**src/rtl/me_sad_engine_pkg.sv**
```systemverilog
// Shared types and width helpers for the block-matching motion estimator.
package me_pkg;

  typedef enum logic [1:0] {
    IDLE  = 2'd0,
    RUN   = 2'd1,
    DRAIN = 2'd2,
    DONE  = 2'd3
  } state_t;

  // Tag vector fields are wide enough for RANGE up to 128.
  localparam int TAG_VW = 8;

  typedef struct packed {
    logic                     valid;
    logic                     last;
    logic signed [TAG_VW-1:0] dx;
    logic signed [TAG_VW-1:0] dy;
  } tag_t;

  localparam tag_t TAG_IDLE = '{valid: 1'b0, last: 1'b0, dx: 8'sd0, dy: 8'sd0};

  function automatic int sad_w(input int pix_w, input int blk);
    return pix_w + 2 * $clog2(blk);
  endfunction

  function automatic int sw_edge(input int blk, input int range);
    return blk + 2 * range - 1;
  endfunction

  function automatic int addr_r_w(input int blk);
    return $clog2(blk * blk);
  endfunction

  function automatic int addr_s_w(input int blk, input int range);
    return $clog2(sw_edge(blk, range) * sw_edge(blk, range));
  endfunction

  function automatic int vec_w(input int range);
    return $clog2(range) + 1;
  endfunction

endpackage

```
**src/rtl/me_sad_engine_if.sv**
```systemverilog
// Reference/search ROM port bundle; master is the engine, slave is the memory.
interface me_sad_engine_if #(
  parameter int PIX_W = 8,
  parameter int BLK   = 16,
  parameter int RANGE = 8
) ();
  import me_pkg::*;

  localparam int AR_W = addr_r_w(BLK);
  localparam int AS_W = addr_s_w(BLK, RANGE);

  logic [AR_W-1:0]  AddressR;
  logic [PIX_W-1:0] R;
  logic [AS_W-1:0]  AddressS;
  logic [PIX_W-1:0] S;

  modport master (output AddressR, output AddressS, input R, input S);
  modport slave  (input AddressR, input AddressS, output R, output S);

endinterface

```
**src/rtl/me_sad_engine_accum.sv**
```systemverilog
// Stages 1-2: abs-diff, SAD accumulate, best compare and early-termination abort.
module me_sad_accum
  import me_pkg::*;
#(
  parameter int PIX_W = 8,
  parameter int BLK   = 16,
  parameter int RANGE = 8,
  localparam int SAD_W = sad_w(PIX_W, BLK),
  localparam int V_W   = vec_w(RANGE)
) (
  input  logic                  clock,
  input  logic                  reset,
  input  logic                  i_start,
  input  logic                  i_early,
  input  tag_t                  i_tag0,
  input  logic [PIX_W-1:0]      i_r,
  input  logic [PIX_W-1:0]      i_s,
  output logic                  o_cut,
  output logic [SAD_W-1:0]      o_best,
  output logic signed [V_W-1:0] o_mx,
  output logic signed [V_W-1:0] o_my
);

  tag_t                  r_tag1;
  logic [SAD_W-1:0]      r_acc;
  logic [SAD_W-1:0]      r_best;
  logic signed [V_W-1:0] r_mx;
  logic signed [V_W-1:0] r_my;
  logic                  r_have_best;

  logic [PIX_W-1:0]      w_diff;
  logic [SAD_W-1:0]      w_sum;
  logic                  w_take;
  logic                  w_abort;
  logic                  w_same_cand;

  // Abs-diff, running sum, strict-less compare and abort decision
  always_comb begin
    if (i_r >= i_s) begin
      w_diff = i_r - i_s;
    end else begin
      w_diff = i_s - i_r;
    end
    w_sum       = r_acc + SAD_W'(w_diff);
    w_take      = r_tag1.valid && r_tag1.last && (!r_have_best || (w_sum < r_best));
    w_abort     = i_early && r_tag1.valid && !r_tag1.last && r_have_best && (w_sum >= r_best);
    w_same_cand = (i_tag0.dx == r_tag1.dx) && (i_tag0.dy == r_tag1.dy);
    // The read in stage 0 is dropped only if it belongs to the aborted candidate
    o_cut       = w_abort && i_tag0.valid && w_same_cand;
  end

  // Stage-1 tag, travelling alongside the ROM read data
  always_ff @(posedge clock) begin
    if (reset) begin
      r_tag1 <= TAG_IDLE;
    end else if (o_cut) begin
      r_tag1 <= TAG_IDLE;
    end else begin
      r_tag1 <= i_tag0;
    end
  end

  // SAD accumulator, cleared at each candidate boundary or abort
  always_ff @(posedge clock) begin
    if (reset) begin
      r_acc <= {SAD_W{1'b0}};
    end else if (i_start) begin
      r_acc <= {SAD_W{1'b0}};
    end else if (r_tag1.valid && (r_tag1.last || w_abort)) begin
      r_acc <= {SAD_W{1'b0}};
    end else if (r_tag1.valid) begin
      r_acc <= w_sum;
    end else begin
      r_acc <= r_acc;
    end
  end

  // Best SAD and vector; previous results stay visible until the first compare
  always_ff @(posedge clock) begin
    if (reset) begin
      r_best      <= {SAD_W{1'b0}};
      r_mx        <= {V_W{1'b0}};
      r_my        <= {V_W{1'b0}};
      r_have_best <= 1'b0;
    end else if (i_start) begin
      r_have_best <= 1'b0;
    end else if (w_take) begin
      r_best      <= w_sum;
      r_mx        <= V_W'(r_tag1.dx);
      r_my        <= V_W'(r_tag1.dy);
      r_have_best <= 1'b1;
    end else begin
      r_have_best <= r_have_best;
    end
  end

  assign o_best = r_best;
  assign o_mx   = r_mx;
  assign o_my   = r_my;

endmodule

```
**src/rtl/me_sad_engine.sv**
```systemverilog
// Full-search motion estimator top: FSM, scan counters and ROM address issue (stage 0).
module me_sad_engine
  import me_pkg::*;
#(
  parameter int PIX_W = 8,
  parameter int BLK   = 16,
  parameter int RANGE = 8,
  localparam int SAD_W = sad_w(PIX_W, BLK),
  localparam int V_W   = vec_w(RANGE)
) (
  input  logic                  clock,
  input  logic                  reset,
  input  logic                  start,
  input  logic                  early_term,
  me_sad_engine_if.master       mem,
  output logic [SAD_W-1:0]      BestDist,
  output logic signed [V_W-1:0] motionX,
  output logic signed [V_W-1:0] motionY,
  output logic                  busy,
  output logic                  completed
);

  localparam int SW   = sw_edge(BLK, RANGE);
  localparam int AR_W = addr_r_w(BLK);
  localparam int AS_W = addr_s_w(BLK, RANGE);
  localparam int IJ_W = $clog2(BLK);
  localparam logic [IJ_W-1:0]       IJ_MAX  = IJ_W'(BLK - 1);
  localparam logic [IJ_W-1:0]       IJ_ONE  = IJ_W'(1);
  localparam logic signed [V_W-1:0] V_MIN   = V_W'(-RANGE);
  localparam logic signed [V_W-1:0] V_MAX   = V_W'(RANGE - 1);
  localparam logic signed [V_W-1:0] V_ONE   = V_W'(1);
  // Two extra drain cycles after the final accumulate give the fixed completion latency
  localparam logic [1:0]            DRAIN_LAST = 2'd2;

  state_t                r_state, w_state_next;
  logic [1:0]            r_drain_cnt;
  logic                  r_busy, r_completed, w_busy_next, w_completed_next;
  logic                  r_early;
  logic [IJ_W-1:0]       r_i, r_j, w_i_next, w_j_next;
  logic signed [V_W-1:0] r_dx, r_dy, w_dx_next, w_dy_next;
  tag_t                  r_tag0, w_tag0_next;
  logic [AR_W-1:0]       r_addr_r, w_addr_r_next;
  logic [AS_W-1:0]       r_addr_s, w_addr_s_next;
  int                    w_row, w_col;
  logic                  w_accept, w_cut, w_pix_last, w_cand_last, w_cand_end, w_search_end;

  assign w_accept     = start && ((r_state == IDLE) || (r_state == DONE));
  assign w_pix_last   = (r_i == IJ_MAX) && (r_j == IJ_MAX);
  assign w_cand_last  = (r_dx == V_MAX) && (r_dy == V_MAX);
  assign w_cand_end   = w_pix_last || w_cut;
  assign w_search_end = (r_state == RUN) && w_cand_end && w_cand_last;

  // State register
  always_ff @(posedge clock) begin
    if (reset) begin
      r_state <= IDLE;
    end else begin
      r_state <= w_state_next;
    end
  end

  // Next-state logic
  always_comb begin
    w_state_next = r_state;
    case (r_state)
      IDLE:    if (w_accept) w_state_next = RUN; else w_state_next = IDLE;
      RUN:     if (w_search_end) w_state_next = DRAIN; else w_state_next = RUN;
      DRAIN:   if (r_drain_cnt == DRAIN_LAST) w_state_next = DONE; else w_state_next = DRAIN;
      DONE:    if (w_accept) w_state_next = RUN; else w_state_next = DONE;
      default: w_state_next = IDLE;
    endcase
  end

  // Output decode from the next state so busy/completed are registered
  always_comb begin
    w_busy_next      = (w_state_next == RUN) || (w_state_next == DRAIN);
    w_completed_next = (w_state_next == DONE);
  end

  // Status output registers
  always_ff @(posedge clock) begin
    if (reset) begin
      r_busy      <= 1'b0;
      r_completed <= 1'b0;
    end else begin
      r_busy      <= w_busy_next;
      r_completed <= w_completed_next;
    end
  end

  // Drain cycle counter
  always_ff @(posedge clock) begin
    if (reset) begin
      r_drain_cnt <= 2'd0;
    end else if (r_state == DRAIN) begin
      r_drain_cnt <= r_drain_cnt + 2'd1;
    end else begin
      r_drain_cnt <= 2'd0;
    end
  end

  // Scan position: dy outer, dx inner, then row-major pixels; abort skips to the next candidate
  always_comb begin
    w_i_next  = r_i;
    w_j_next  = r_j;
    w_dx_next = r_dx;
    w_dy_next = r_dy;
    if (w_accept) begin
      w_i_next  = {IJ_W{1'b0}};
      w_j_next  = {IJ_W{1'b0}};
      w_dx_next = V_MIN;
      w_dy_next = V_MIN;
    end else if ((r_state == RUN) && !w_search_end) begin
      if (w_cand_end) begin
        w_i_next = {IJ_W{1'b0}};
        w_j_next = {IJ_W{1'b0}};
        if (r_dx == V_MAX) begin
          w_dx_next = V_MIN;
          w_dy_next = r_dy + V_ONE;
        end else begin
          w_dx_next = r_dx + V_ONE;
        end
      end else if (r_j == IJ_MAX) begin
        w_j_next = {IJ_W{1'b0}};
        w_i_next = r_i + IJ_ONE;
      end else begin
        w_j_next = r_j + IJ_ONE;
      end
    end else begin
      w_i_next = r_i;
    end
  end

  // Stage-0 tag and ROM addresses for the next issued pixel pair
  always_comb begin
    w_tag0_next       = TAG_IDLE;
    w_tag0_next.valid = w_accept || ((r_state == RUN) && !w_search_end);
    w_tag0_next.last  = (w_i_next == IJ_MAX) && (w_j_next == IJ_MAX);
    w_tag0_next.dx    = TAG_VW'(w_dx_next);
    w_tag0_next.dy    = TAG_VW'(w_dy_next);
    w_row             = int'(w_i_next) + int'(w_dy_next) + RANGE;
    w_col             = int'(w_j_next) + int'(w_dx_next) + RANGE;
    if (w_tag0_next.valid) begin
      w_addr_r_next = {w_i_next, w_j_next};
      w_addr_s_next = AS_W'(w_row * SW + w_col);
    end else begin
      w_addr_r_next = r_addr_r;
      w_addr_s_next = r_addr_s;
    end
  end

  // Stage-0 registers: scan position, tag, addresses and latched mode
  always_ff @(posedge clock) begin
    if (reset) begin
      r_i      <= {IJ_W{1'b0}};
      r_j      <= {IJ_W{1'b0}};
      r_dx     <= {V_W{1'b0}};
      r_dy     <= {V_W{1'b0}};
      r_tag0   <= TAG_IDLE;
      r_addr_r <= {AR_W{1'b0}};
      r_addr_s <= {AS_W{1'b0}};
      r_early  <= 1'b0;
    end else begin
      r_i      <= w_i_next;
      r_j      <= w_j_next;
      r_dx     <= w_dx_next;
      r_dy     <= w_dy_next;
      r_tag0   <= w_tag0_next;
      r_addr_r <= w_addr_r_next;
      r_addr_s <= w_addr_s_next;
      r_early  <= w_accept ? early_term : r_early;
    end
  end

  me_sad_accum #(
    .PIX_W (PIX_W),
    .BLK   (BLK),
    .RANGE (RANGE)
  ) u_accum (
    .clock   (clock),
    .reset   (reset),
    .i_start (w_accept),
    .i_early (r_early),
    .i_tag0  (r_tag0),
    .i_r     (mem.R),
    .i_s     (mem.S),
    .o_cut   (w_cut),
    .o_best  (BestDist),
    .o_mx    (motionX),
    .o_my    (motionY)
  );

  assign mem.AddressR = r_addr_r;
  assign mem.AddressS = r_addr_s;
  assign busy         = r_busy;
  assign completed    = r_completed;

endmodule

```
**src/flat_wrapper.sv**
```systemverilog
// flat-port wrapper written by rule: the top's interface ports become plain ports
module me_sad_engine_flat import me_pkg::*;
#(
  parameter int PIX_W = 8,
  parameter int BLK   = 16,
  parameter int RANGE = 8,
  localparam int SAD_W = sad_w(PIX_W, BLK),
  localparam int V_W   = vec_w(RANGE)
)
  (clock, reset, start, early_term, BestDist, motionX, motionY, busy, completed, mem_AddressR, mem_AddressS, mem_R, mem_S);
  me_sad_engine_if #(.PIX_W(PIX_W), .BLK(BLK), .RANGE(RANGE)) mem_i ();
  input  logic clock;
  input  logic reset;
  input  logic start;
  input  logic early_term;
  output logic [SAD_W-1:0] BestDist;
  output logic signed [V_W-1:0] motionX;
  output logic signed [V_W-1:0] motionY;
  output logic busy;
  output logic completed;
  output wire logic [$bits(mem_i.AddressR)-1:0] mem_AddressR;
  output wire logic [$bits(mem_i.AddressS)-1:0] mem_AddressS;
  input wire logic [$bits(mem_i.R)-1:0] mem_R;
  input wire logic [$bits(mem_i.S)-1:0] mem_S;
  assign mem_AddressR = mem_i.AddressR;
  assign mem_AddressS = mem_i.AddressS;
  assign mem_i.R = mem_R;
  assign mem_i.S = mem_S;
  me_sad_engine #(.PIX_W(PIX_W), .BLK(BLK), .RANGE(RANGE)) u_core (.clock(clock), .reset(reset), .start(start), .early_term(early_term), .mem(mem_i), .BestDist(BestDist), .motionX(motionX), .motionY(motionY), .busy(busy), .completed(completed));
endmodule
```
**config.mk**
```make
export PLATFORM = asap7
export DESIGN_NAME = me_sad_engine_flat
export DESIGN_NICKNAME = d
export VERILOG_FILES = /design/src/rtl/me_sad_engine_pkg.sv /design/src/rtl/me_sad_engine_if.sv /design/src/rtl/me_sad_engine_accum.sv /design/src/rtl/me_sad_engine.sv /design/src/flat_wrapper.sv
export SDC_FILE = /design/constraint.sdc
export NUM_CORES = 1
export LEC_CHECK = 0
export ABC_CLOCK_PERIOD_IN_PS = 1415
export BUFFER_PORTS_ARGS = -buffer_cell BUFx4_ASAP7_75t_R
export CORE_MARGIN = 0.5
export CORE_UTILIZATION = 50
export CORNER = BC
export CTS_BUF_LIST = BUFx8_ASAP7_75t_R
export DETAILED_ROUTE_END_ITERATION = 10
export PLACE_DENSITY_LB_ADDON = 0.2
export REMOVE_ABC_BUFFERS = 1
export SLEW_MARGIN = 0
export SYNTH_ARGS = -nofsm -noshare
export SYNTH_HDL_FRONTEND = slang
export SYNTH_SLANG_ARGS = --single-unit
```
**constraint.sdc**
```tcl
# times in ps, capacitances in fF
create_clock -name clock -period 1415 [get_ports clock]
set_input_delay 283 -clock clock [delete_from_list [all_inputs] [get_ports clock]]
set_output_delay 283 -clock clock [all_outputs]
set_load 0.5 [all_outputs]
```
==> run_results.csv, run 1 <==
group,metric,value,unit
run_status,status,"completed",
place,place.gp.congestion,0.564,
drt,wl,2070,um
grt,grt_max_degree,49,
pwr,power_leakage,85.2,nW
place,dpl_worst_slack,75.7,ps
worst_setup_path,cpPeakStageDelay,66,ps
drt,drt-initial-drc-count,166,
sta,finalSetupViolCount,0,
yosys,post-synth-top-count-cell,"INVx1",
yosys,ys_seq_area_share,23.7,%
drt,vias,7864,
yosys,synth.distinct_cells,46,
sta,final.setup_skew,3.42,ps
worst_setup_path,timing.critical_path.buf_inv,7,
drt,drcViolationCount,0,
worst_setup_path,path_class,"in -> reg",
cts,root_buffer,"BUFx8",
yosys,syn_area,116,um2
worst_setup_path,timing.rr.end,"u_core.mem.AddressS[9]$_SDFFE_PP0P_",
floorplanning,die_h,16.2,um
drt,routedWlPerCell,1.91,um
floorplanning,placementRows,56,
pwr,irDropWorstVdd,1.04,mV
yosys,yosysTopAreaCell,"DFFHQNx1",
yosys,synth_area_leaders,"DFFHQNx1 (24%), XNOR2x2 (6.9%), NAND2x1 (5.8%), OA211x2 (5.2%), INVx1 (4.4%)",
floorplanning,ioPinCount,64,
final_layout,nets,1009,
final_layout,drive_above_1_share,38.0,%
yosys,synth_ff_type,"DFFHQNx1",
worst_setup_path,startpoint_type,"input port",
cts,path_clk_slew,15,ps
drt,drt-pass1-iter-count,3,
sta,finalCriticalPeriod,1296,ps
worst_setup_path,rrSetupSlack,512,ps
cts,numCtsBuffers,9,
sta,setup_tns,0,ps
yosys,synthCells,937,
cts,tritoncts,"done",
hold_path,hp-start,"u_core.r_tag0[16]$_SDFF_PP0_",
cts,cts_hold_buf,0,
worst_setup_path,reg2regPathDepth,31,
final_layout,utilization,54.3,%
pwr,total_power,303,uW
floorplanning,core,229,um2
pwr,powerDensity,2430,nW/um2
place,hpwl,1600,um
worst_setup_path,worstPathArrival,1328,ps
final_layout,area_growth,7.62,%
hold_path,hold_end,"u_core.u_accum.r_tag1[16]$_SDFF_PP0_",
worst_setup_path,critical_path_peak_fanout,12,
floorplanning,die_w,16.2,um
cts,post-cts-setup-buffers,0,
sta,hold_viol,0,
worst_setup_path,crit_slowest_cell,"FAx1",
cts,cts_resized,0,
yosys,avgSynthCellArea,0.124,um2
worst_setup_path,r2r-start,"u_core.u_accum.r_acc[0]$_SDFFE_PP0P_",
drt,viasPerCell,7.23,
flow_run,drv_cap,0,
floorplanning,dieArea,263,um2
hold_path,hp-class,"reg -> reg",
sta,fmax,0.772,GHz
grt,grt_pass1_vias,7050,
worst_setup_path,critPathTopFamily,"compound AO/OA/AOI/OAI gates",
place,dp_cells,1072,
yosys,ys_top_cells_by_count,"INVx1 (116), DFFHQNx1 (94), NAND2x1 (77)",
yosys,synth_top_area_share,23.7,%
hold_path,hold_depth,1,
sta,slew_violations,0,
grt,track_usage,9.73,%
cts,cts-htree-levels,3,
final_layout,stdcell_count,1088,
sta,slew_headroom,59.4,%
yosys,synth_warnings,1,
drt,drtAntennaViolNets,0,
sta,rsz0062_at_grt,"no",
worst_setup_path,crit_required,1447,ps
sta,timing.final.crit_share,91.6,%
place,numPortBuffers,63,
grt,grt_pass1_wl,3370,um
sta,layout_setup_ws,119,ps
floorplanning,start_util,50.5,%
cts,clockBufferDepth,2,
worst_setup_path,end_kind,"register",
cts,cts_sinks,94,
sta,tightest_slew,130,ps
final_layout,diodes,0,
grt,grt-ovfl-total,0,
yosys,async_reset_ff_share,0,%
yosys,ys_ff_latch,94,
cts,clk_latency,43,ps
==> worst max path at each step <==
stage | from | endpoint | slack [ps] | cells after the start
detailed placement | mem_S[0] | u_core.mem.AddressS[9]$_SDFFE_PP0P_ | 76 | 40
CTS | mem_S[0] | u_core.mem.AddressS[9]$_SDFFE_PP0P_ | 124 | 39
floorplan | mem_S[0] | u_core.mem.AddressS[9]$_SDFFE_PP0P_ | 67 | 40
global placement | mem_S[0] | u_core.mem.AddressS[9]$_SDFFE_PP0P_ | 87 | 40
finish | mem_S[0] | u_core.mem.AddressS[9]$_SDFFE_PP0P_ | 119 | 40
global route | mem_S[0] | u_core.mem.AddressS[9]$_SDFFE_PP0P_ | 76 | 39
==> placed cells by master, fill, tap and decap left out, types with 18 or more instances in the layout <==
master	n
DFFHQNx1	94
FAx1	18
INVx1	117
AND2x2	54
OR3x1	31
BUFx4	63
OA21x2	31
AND3x1	34
OR2x2	24
XOR2x2	21
OA211x2	52
NAND2x1	77
OAI21x1	18
AO21x1	44
MAJx2	22
NOR2x1	55
XNOR2x2	50
==> metal layers <==
layer	share of wire (%)	global-route usage [%]	wire length (um)	up-vias
M7	0	0	0	-
M6	0	0	0	0
M5	1.6	2.12	33	0
M4	6.0	1.38	125	42
M3	47	18.2	969	323
M2	46	25.9	945	4292
M1	-	-	-	3207
==> state kept, by name, summed over array words and instances (netlist names) <==
name and cells:
u_core.completed 1, u_core.u_accum.o_best 16, u_core.r_early 1, u_core.mem.AddressR 8
u_core.u_accum.r_tag1 10, u_core.r_j 4, u_core.u_accum.r_acc 16, u_core.u_accum.o_my 4
u_core.u_accum.r_have_best 1, u_core.busy 1, u_core.r_drain_cnt 2, u_core.r_state 2
u_core.mem.AddressS 10, u_core.r_tag0 10, u_core.u_accum.o_mx 4, u_core.r_i 4
==> power by group <==
part,internal (mW),switching [mW]
sequential,0.106,0.00294
combinational,0.0609,0.0582
clock,0.0350,0.0393
==> metrics by stage <==
stage | hold slack, ps | instance area, um2
6_report | 31.7 | 125
3_3_place_gp | 33.3 | 122
4_1_cts | 32.3 | 125
5_1_grt | 33.6 | 125
3_5_place_dp | 33.2 | 122
2_1_floorplan | 32.8 | 112
==> area by class of cell <==
cell class / count / area (um2)
Clock buffer: 10 / 1.75
Clock inverter: 6 / 0.758
Fill cell: 1286 / 105
Inverter: 118 / 5.19
Multi-Input combinational cell: 678 / 79.2
Sequential cell: 94 / 27.4
Tap cell: 112 / 3.27
Timing Repair Buffer: 70 / 7.04
==> logic make-up (layout without fill, tap and decap cells) <==
group	count (synthesis)	count (layout)	synth area share, %
fa+ha+maj	40	40	5.67
xor+xnor	82	82	11.5
simple gates	335	335	27.5
buf+inv	165	204	7.93
compound gates	221	221	23.7
flops	94	94	23.7
(Power assumes the default switching activity.)
==> inputs of run 2 (changes only) <==
--- a/config.mk
+++ b/config.mk
@@ -13,7 +13,6 @@
 export CTS_BUF_LIST = BUFx8_ASAP7_75t_R
 export DETAILED_ROUTE_END_ITERATION = 10
 export PLACE_DENSITY_LB_ADDON = 0.2
-export REMOVE_ABC_BUFFERS = 1
 export SLEW_MARGIN = 0
 export SYNTH_ARGS = -nofsm -noshare
 export SYNTH_HDL_FRONTEND = slang
==> run 2 against run 1 <==
Compared with the run above:
- register-to-register slack got worse by 15 ps
- wire length rose by 3.6%
- sequential power barely moved
- sequential cell count did not move
- largest cell class unchanged
==> run_results.csv, run 2 (same netlist as run 1, synthesis figures left out) <==
group,metric,value,unit
grt,grt-ovfl-total,0,
final_layout,area_growth,7.81,%
final_layout,utilization,54.4,%
drt,vias,8095,
cts,cts_sinks,94,
cts,tritoncts,"done",
floorplanning,core,229,um2
drt,viasPerCell,7.45,
sta,final.setup_skew,4.50,ps
worst_setup_path,worstPathArrival,1343,ps
cts,cts_hold_buf,0,
worst_setup_path,reg2regPathDepth,33,
final_layout,diodes,0,
worst_setup_path,crit_top_cell,"FAx1",
grt,grt_pass1_vias,7226,
cts,clockBufferDepth,2,
final_layout,stdcell_count,1086,
worst_setup_path,crit_required,1446,ps
cts,clk_latency,45,ps
worst_setup_path,r2r-start,"u_core.u_accum.r_acc[0]$_SDFFE_PP0P_",
sta,setup_tns,0,ps
final_layout,mostFrequentLayoutCells,"INVx1 (117), DFFHQNx1 (94), NAND2x1 (77)",
sta,hold_ws,33.9,ps
sta,fmax,0.762,GHz
grt,grt_pass1_wl,3440,um
cts,cts-htree-levels,3,
hold_path,hp-class,"reg -> reg",
final_layout,final_common_cell,"INVx1",
cts,post-cts-setup-buffers,0,
worst_setup_path,cp-endpoint,"u_core.mem.AddressS[8]$_SDFFE_PP0P_",
place,hpwl,1640,um
run_status,status,"completed",
drt,drt-pass1-iter-count,4,
final_layout,fillCellCount,1246,
sta,timing.final.crit_share,92.7,%
sta,finalCriticalPeriod,1312,ps
place,place.gp.congestion,0.583,
sta,slew_violations,0,
pwr,irDropWorstVdd,0.829,mV
place,dp_cells,1070,
floorplanning,ioPinCount,64,
floorplanning,dieArea,263,um2
floorplanning,start_util,50.5,%
worst_setup_path,startpoint_type,"input port",
cts,root_buffer,"BUFx8",
worst_setup_path,cpPeakStageDelay,64,ps
worst_setup_path,end_kind,"register",
place,numPortBuffers,63,
worst_setup_path,timing.rr.end,"u_core.mem.AddressS[8]$_SDFFE_PP0P_",
grt,grt_max_degree,49,
flow_run,drv_cap,0,
sta,finalSetupViolCount,0,
final_layout,nets,1007,
drt,drt-initial-drc-count,239,
worst_setup_path,critical_path_peak_fanout,26,
drt,drcViolationCount,0,
yosys,syn-num-nets,975,
drt,wl,2150,um
sta,slew_headroom,58.5,%
worst_setup_path,critPathLaunch,"mem_S[0]",
pwr,powerDensity,2420,nW/um2
cts,cts_resized,0,
floorplanning,placementRows,56,
drt,drtAntennaViolNets,0,
cts,numCtsBuffers,9,
drt,routedWlPerCell,1.98,um
cts,path_clk_slew,15,ps
worst_setup_path,path_class,"in -> reg",
final_layout,drive_above_1_share,37.9,%
worst_setup_path,crit_slowest_cell,"FAx1",
grt,track_usage,9.94,%
sta,tightest_slew,133,ps
pwr,power_leakage,84.9,nW
floorplanning,die_h,16.2,um
sta,hold_viol,0,
worst_setup_path,rrSetupSlack,497,ps
sta,rsz0062_at_grt,"no",
floorplanning,die_w,16.2,um
run 2: cell types whose count changed in the layout (fill, tap and decap cells not counted):
cell,delta
BUFx3,-2
INVx3,+1
BUFx8,-1
CKINVDCx6p67,+2
INVx4,-1
INVx6,-1
run 2: worst min-delay path by stage:
stage                                 start                                   end  cells past startpoint
2_1_floorplan  u_core.r_tag0[16]$_SDFF_PP0_  u_core.u_accum.r_tag1[16]$_SDFF_PP0_                      1
3_3_place_gp   u_core.r_tag0[16]$_SDFF_PP0_  u_core.u_accum.r_tag1[16]$_SDFF_PP0_                      1
3_5_place_dp   u_core.r_tag0[16]$_SDFF_PP0_  u_core.u_accum.r_tag1[16]$_SDFF_PP0_                      1
4_1_cts        u_core.r_tag0[16]$_SDFF_PP0_  u_core.u_accum.r_tag1[16]$_SDFF_PP0_                      1
5_1_grt        u_core.r_tag0[16]$_SDFF_PP0_  u_core.u_accum.r_tag1[16]$_SDFF_PP0_                      1
6_report       u_core.r_tag0[16]$_SDFF_PP0_  u_core.u_accum.r_tag1[16]$_SDFF_PP0_                      1
run 2: power breakdown:
group / internal [mW] / switching (mW) / leakage, nW
Clock: 0.0328 / 0.0412 / 1.91
Combinational: 0.0606 / 0.0584 / 67.6
Sequential: 0.106 / 0.00297 / 15.4
Total: 0.200 / 0.103 / 84.9
run 2: area by class of cell:
class	instances	area, um2	share of cell area, %
tap	112	3.27	2.62
multi-input combinational	678	79.2	63.4
sequential	94	27.4	22.0
clock inverter	7	1.33	1.06
inverter	118	5.19	4.16
clock buffer	9	1.57	1.26
timing repair buffer	68	6.87	5.50
run 2: stage by stage:
stage / area, um2 / total power, mW / worst slack (ps)
CTS: 125 / 0.304 / 109
global placement: 122 / 0.231 / 74.7
detailed placement: 122 / 0.232 / 63.3
floorplan: 116 / 0.218 / 143
finish: 125 / 0.302 / 103
global route: 125 / 0.311 / 68.1
run 2: worst max-delay path: cells and delay by family:
family,cells,cell delay [ps]
xor gates and xnor gates,6,149
AOI/OAI and AO/OA,12,307
adders and majority gates,11,322
and+or+nand+nor,6,144
buffers and inverters,7,124
run 2: per-layer routing:
layer / vias to the layer above / track usage, % / routed length [um] / part of all wire, %
M7: - / 0 / 0 / 0
M6: 0 / 0 / 0 / 0
M5: 0 / 1.52 / 30 / 1.4
M4: 57 / 1.82 / 145 / 6.7
M3: 344 / 19.8 / 1070 / 50
M2: 4494 / 25.1 / 899 / 42
M1: 3200 / - / - / -
==> inputs of run 3 (changes only) <==
--- a/config.mk
+++ b/config.mk
@@ -5,6 +5,7 @@
 export SDC_FILE = /design/constraint.sdc
 export NUM_CORES = 1
 export LEC_CHECK = 0
+export ABC_AREA = 1
 export ABC_CLOCK_PERIOD_IN_PS = 1415
 export BUFFER_PORTS_ARGS = -buffer_cell BUFx4_ASAP7_75t_R
 export CORE_MARGIN = 0.5
==> run 3 against run 2 <==
Compared with the run above:
- cell area is 7.9% higher
- final cell count is 16% higher
- largest cell class unchanged
- maximum frequency grew 2.0%
- clock power increased by 8.9%
- critical path depth up 5
- non-clock buffer count down 2
- combinational power is 5% higher
==> run_results.csv, run 3 <==
group,metric,value,unit
run_status,status,"completed",
final_layout,ff_latch_area,27.4,um2
sta,final.setup_skew,5.29,ps
final_layout,area_growth,9.13,%
final_layout,final_common_cell,"INVx1",
yosys,synth_warnings,1,
worst_setup_path,timing.rr.end,"u_core.mem.AddressS[8]$_SDFFE_PP0P_",
pwr,power_leakage,90.2,nW
place,place.gp.congestion,0.591,
final_layout,utilization,54.9,%
cts,cts_sinks,94,
floorplanning,core,245,um2
final_layout,mostFrequentLayoutCells,"INVx1 (190), NOR2x1 (143), NAND2x1 (103)",
final_layout,multi_input_area,85.0,um2
grt,grt_max_degree,37,
final_layout,final_area,135,um2
sta,hold_ws,34.8,ps
worst_setup_path,path_class,"in -> reg",
cts,numCtsBuffers,9,
cts,cts_resized,0,
sta,finalCriticalPeriod,1286,ps
floorplanning,dieArea,279,um2
drt,routedWlPerCell,1.75,um
sta,setup_tns,0,ps
drt,drtAntennaViolNets,0,
yosys,yosysTopAreaCell,"DFFHQNx1",
worst_setup_path,startpoint_type,"input port",
cts,clockBufferDepth,2,
place,placed_area,131,um2
drt,dr_wl_m4,97,um
drt,wl_m2,887,um
sta,tightest_slew,203,ps
worst_setup_path,cpPeakStageDelay,68,ps
yosys,syn-num-nets,1125,
final_layout,fillCellCount,1379,
drt,m3_length,1180,um
floorplanning,ioPinCount,64,
cts,root_buffer,"BUFx8",
yosys,synth_top_area_share,22.2,%
flow_run,drv_cap,0,
worst_setup_path,worstPathArrival,1320,ps
sta,rsz0062_at_grt,"no",
worst_setup_path,r2r-start,"u_core.u_accum.r_acc[0]$_SDFFE_PP0P_",
worst_setup_path,end_kind,"register",
final_layout,nets,1176,
worst_setup_path,crit_required,1449,ps
cts,tritoncts,"done",
pwr,powerDensity,2330,nW/um2
cts,cts-htree-levels,3,
final_layout,diodes,0,
yosys,synthCells,1087,
worst_setup_path,critical_path_peak_fanout,16,
place,hpwl,1790,um
yosys,synth.distinct_cells,37,
drt,wl,2200,um
yosys,avgSynthCellArea,0.114,um2
final_layout,drive_above_1_share,25.3,%
cts,clk_latency,46,ps
yosys,syn_area,123,um2
sta,slew_headroom,36.4,%
floorplanning,die_w,16.7,um
worst_setup_path,cp-endpoint,"u_core.mem.AddressS[8]$_SDFFE_PP0P_",
yosys,async_reset_ff_share,0,%
yosys,ys_ff_latch,94,
sta,slew_violations,0,
drt,drt-initial-drc-count,99,
sta,finalSetupViolCount,0,
drt,viasPerCell,6.63,
grt,track_usage,9.92,%
yosys,synth_area_leaders,"DFFHQNx1 (22%), NOR2x1 (10%), AOI21x1 (9.3%), OAI21x1 (7.8%), NAND2x1 (7.3%)",
pwr,total_power,313,uW
sta,hold_viol,0,
worst_setup_path,reg2regPathDepth,39,
worst_setup_path,timing.critical_path.buf_inv,11,
pwr,irDropWorstVdd,0.886,mV
worst_setup_path,path_depth,47,
worst_setup_path,critPathLaunch,"mem_S[0]",
sta,fmax,0.778,GHz
drt,vias,8350,
drt,drcViolationCount,0,
floorplanning,start_util,50.4,%
worst_setup_path,rrSetupSlack,514,ps
drt,drt-pass1-iter-count,3,
floorplanning,die_h,16.7,um
yosys,post-synth-top-count-cell,"INVx1",
sta,timing.final.crit_share,90.9,%
cts,cts_hold_buf,0,
cts,path_clk_slew,17,ps
cts,post-cts-setup-buffers,0,
worst_setup_path,critPathTopFamily,"compound AO/OA/AOI/OAI gates",
grt,grt_pass1_wl,3660,um
yosys,ys_seq_area_share,22.2,%
yosys,ys_top_cells_by_count,"INVx1 (190), NOR2x1 (143), NAND2x1 (103)",
yosys,synth_ff_type,"DFFHQNx1",
worst_setup_path,crit_top_cell,"INVx1",
floorplanning,placementRows,58,
grt,grt_pass1_vias,7969,
place,numPortBuffers,63,
worst_setup_path,crit_slowest_cell,"FAx1",
hold_path,hp-class,"reg -> reg",
grt,grt-ovfl-total,0,
[run 3: cells by family after synthesis]
kind of cell	synth area share, %
and+or+nand+nor	29.0
buffers and inverters	8.96
AOI/OAI and AO/OA	27.2
DFF	22.2
xor gates and xnor gates	9.14
adders and majority gates	3.51
[run 3: how the worst min path moves through the flow]
stage | startpoint | slack (ps) | to | cells past startpoint
global route | u_core.r_tag0[16]$_SDFF_PP0_ | 35 | u_core.u_accum.r_tag1[16]$_SDFF_PP0_ | 1
detailed placement | u_core.r_tag0[16]$_SDFF_PP0_ | 35 | u_core.u_accum.r_tag1[16]$_SDFF_PP0_ | 1
floorplan | u_core.r_tag0[16]$_SDFF_PP0_ | 33 | u_core.u_accum.r_tag1[16]$_SDFF_PP0_ | 1
finish | u_core.r_tag0[16]$_SDFF_PP0_ | 35 | u_core.u_accum.r_tag1[16]$_SDFF_PP0_ | 1
global placement | u_core.r_tag0[16]$_SDFF_PP0_ | 35 | u_core.u_accum.r_tag1[16]$_SDFF_PP0_ | 1
CTS | u_core.r_tag0[16]$_SDFF_PP0_ | 34 | u_core.u_accum.r_tag1[16]$_SDFF_PP0_ | 1
[run 3: through the flow]
step / cells / worst slack (ps)
floorplan: 1087 / 200
global placement: 1243 / 98.7
detailed placement: 1243 / 82.7
CTS: 1259 / 132
global route: 1259 / 81.6
finish: 1259 / 129
[run 3: cell type report]
| class | count | share of cell area [%] |
|---|---|---|
| clock buffers | 9 | 1.17 |
| clock inverters | 7 | 1.30 |
| inverters | 200 | 6.63 |
| multi-input cells | 767 | 63.1 |
| flip-flops and latches | 94 | 20.3 |
| well taps | 116 | 2.51 |
| repair buffers | 66 | 4.97 |
[run 3: where the power goes]
group / leakage, nW / internal (mW) / switching [mW] / total (mW)
Sequential: 15.4 / 0.105 / 0.00246 / 0.108
Clock: 2.21 / 0.0348 / 0.0458 / 0.0806
Combinational: 72.5 / 0.0530 / 0.0718 / 0.125
[run 3: metal layers]
metal	vias up	GRT usage [%]	share of wire, %
M7	-	0	0
M6	0	0	0
M5	0	1.60	1.5
M4	57	1.64	4.4
M3	258	21.9	54
M2	4547	22.5	40
M1	3488	-	-
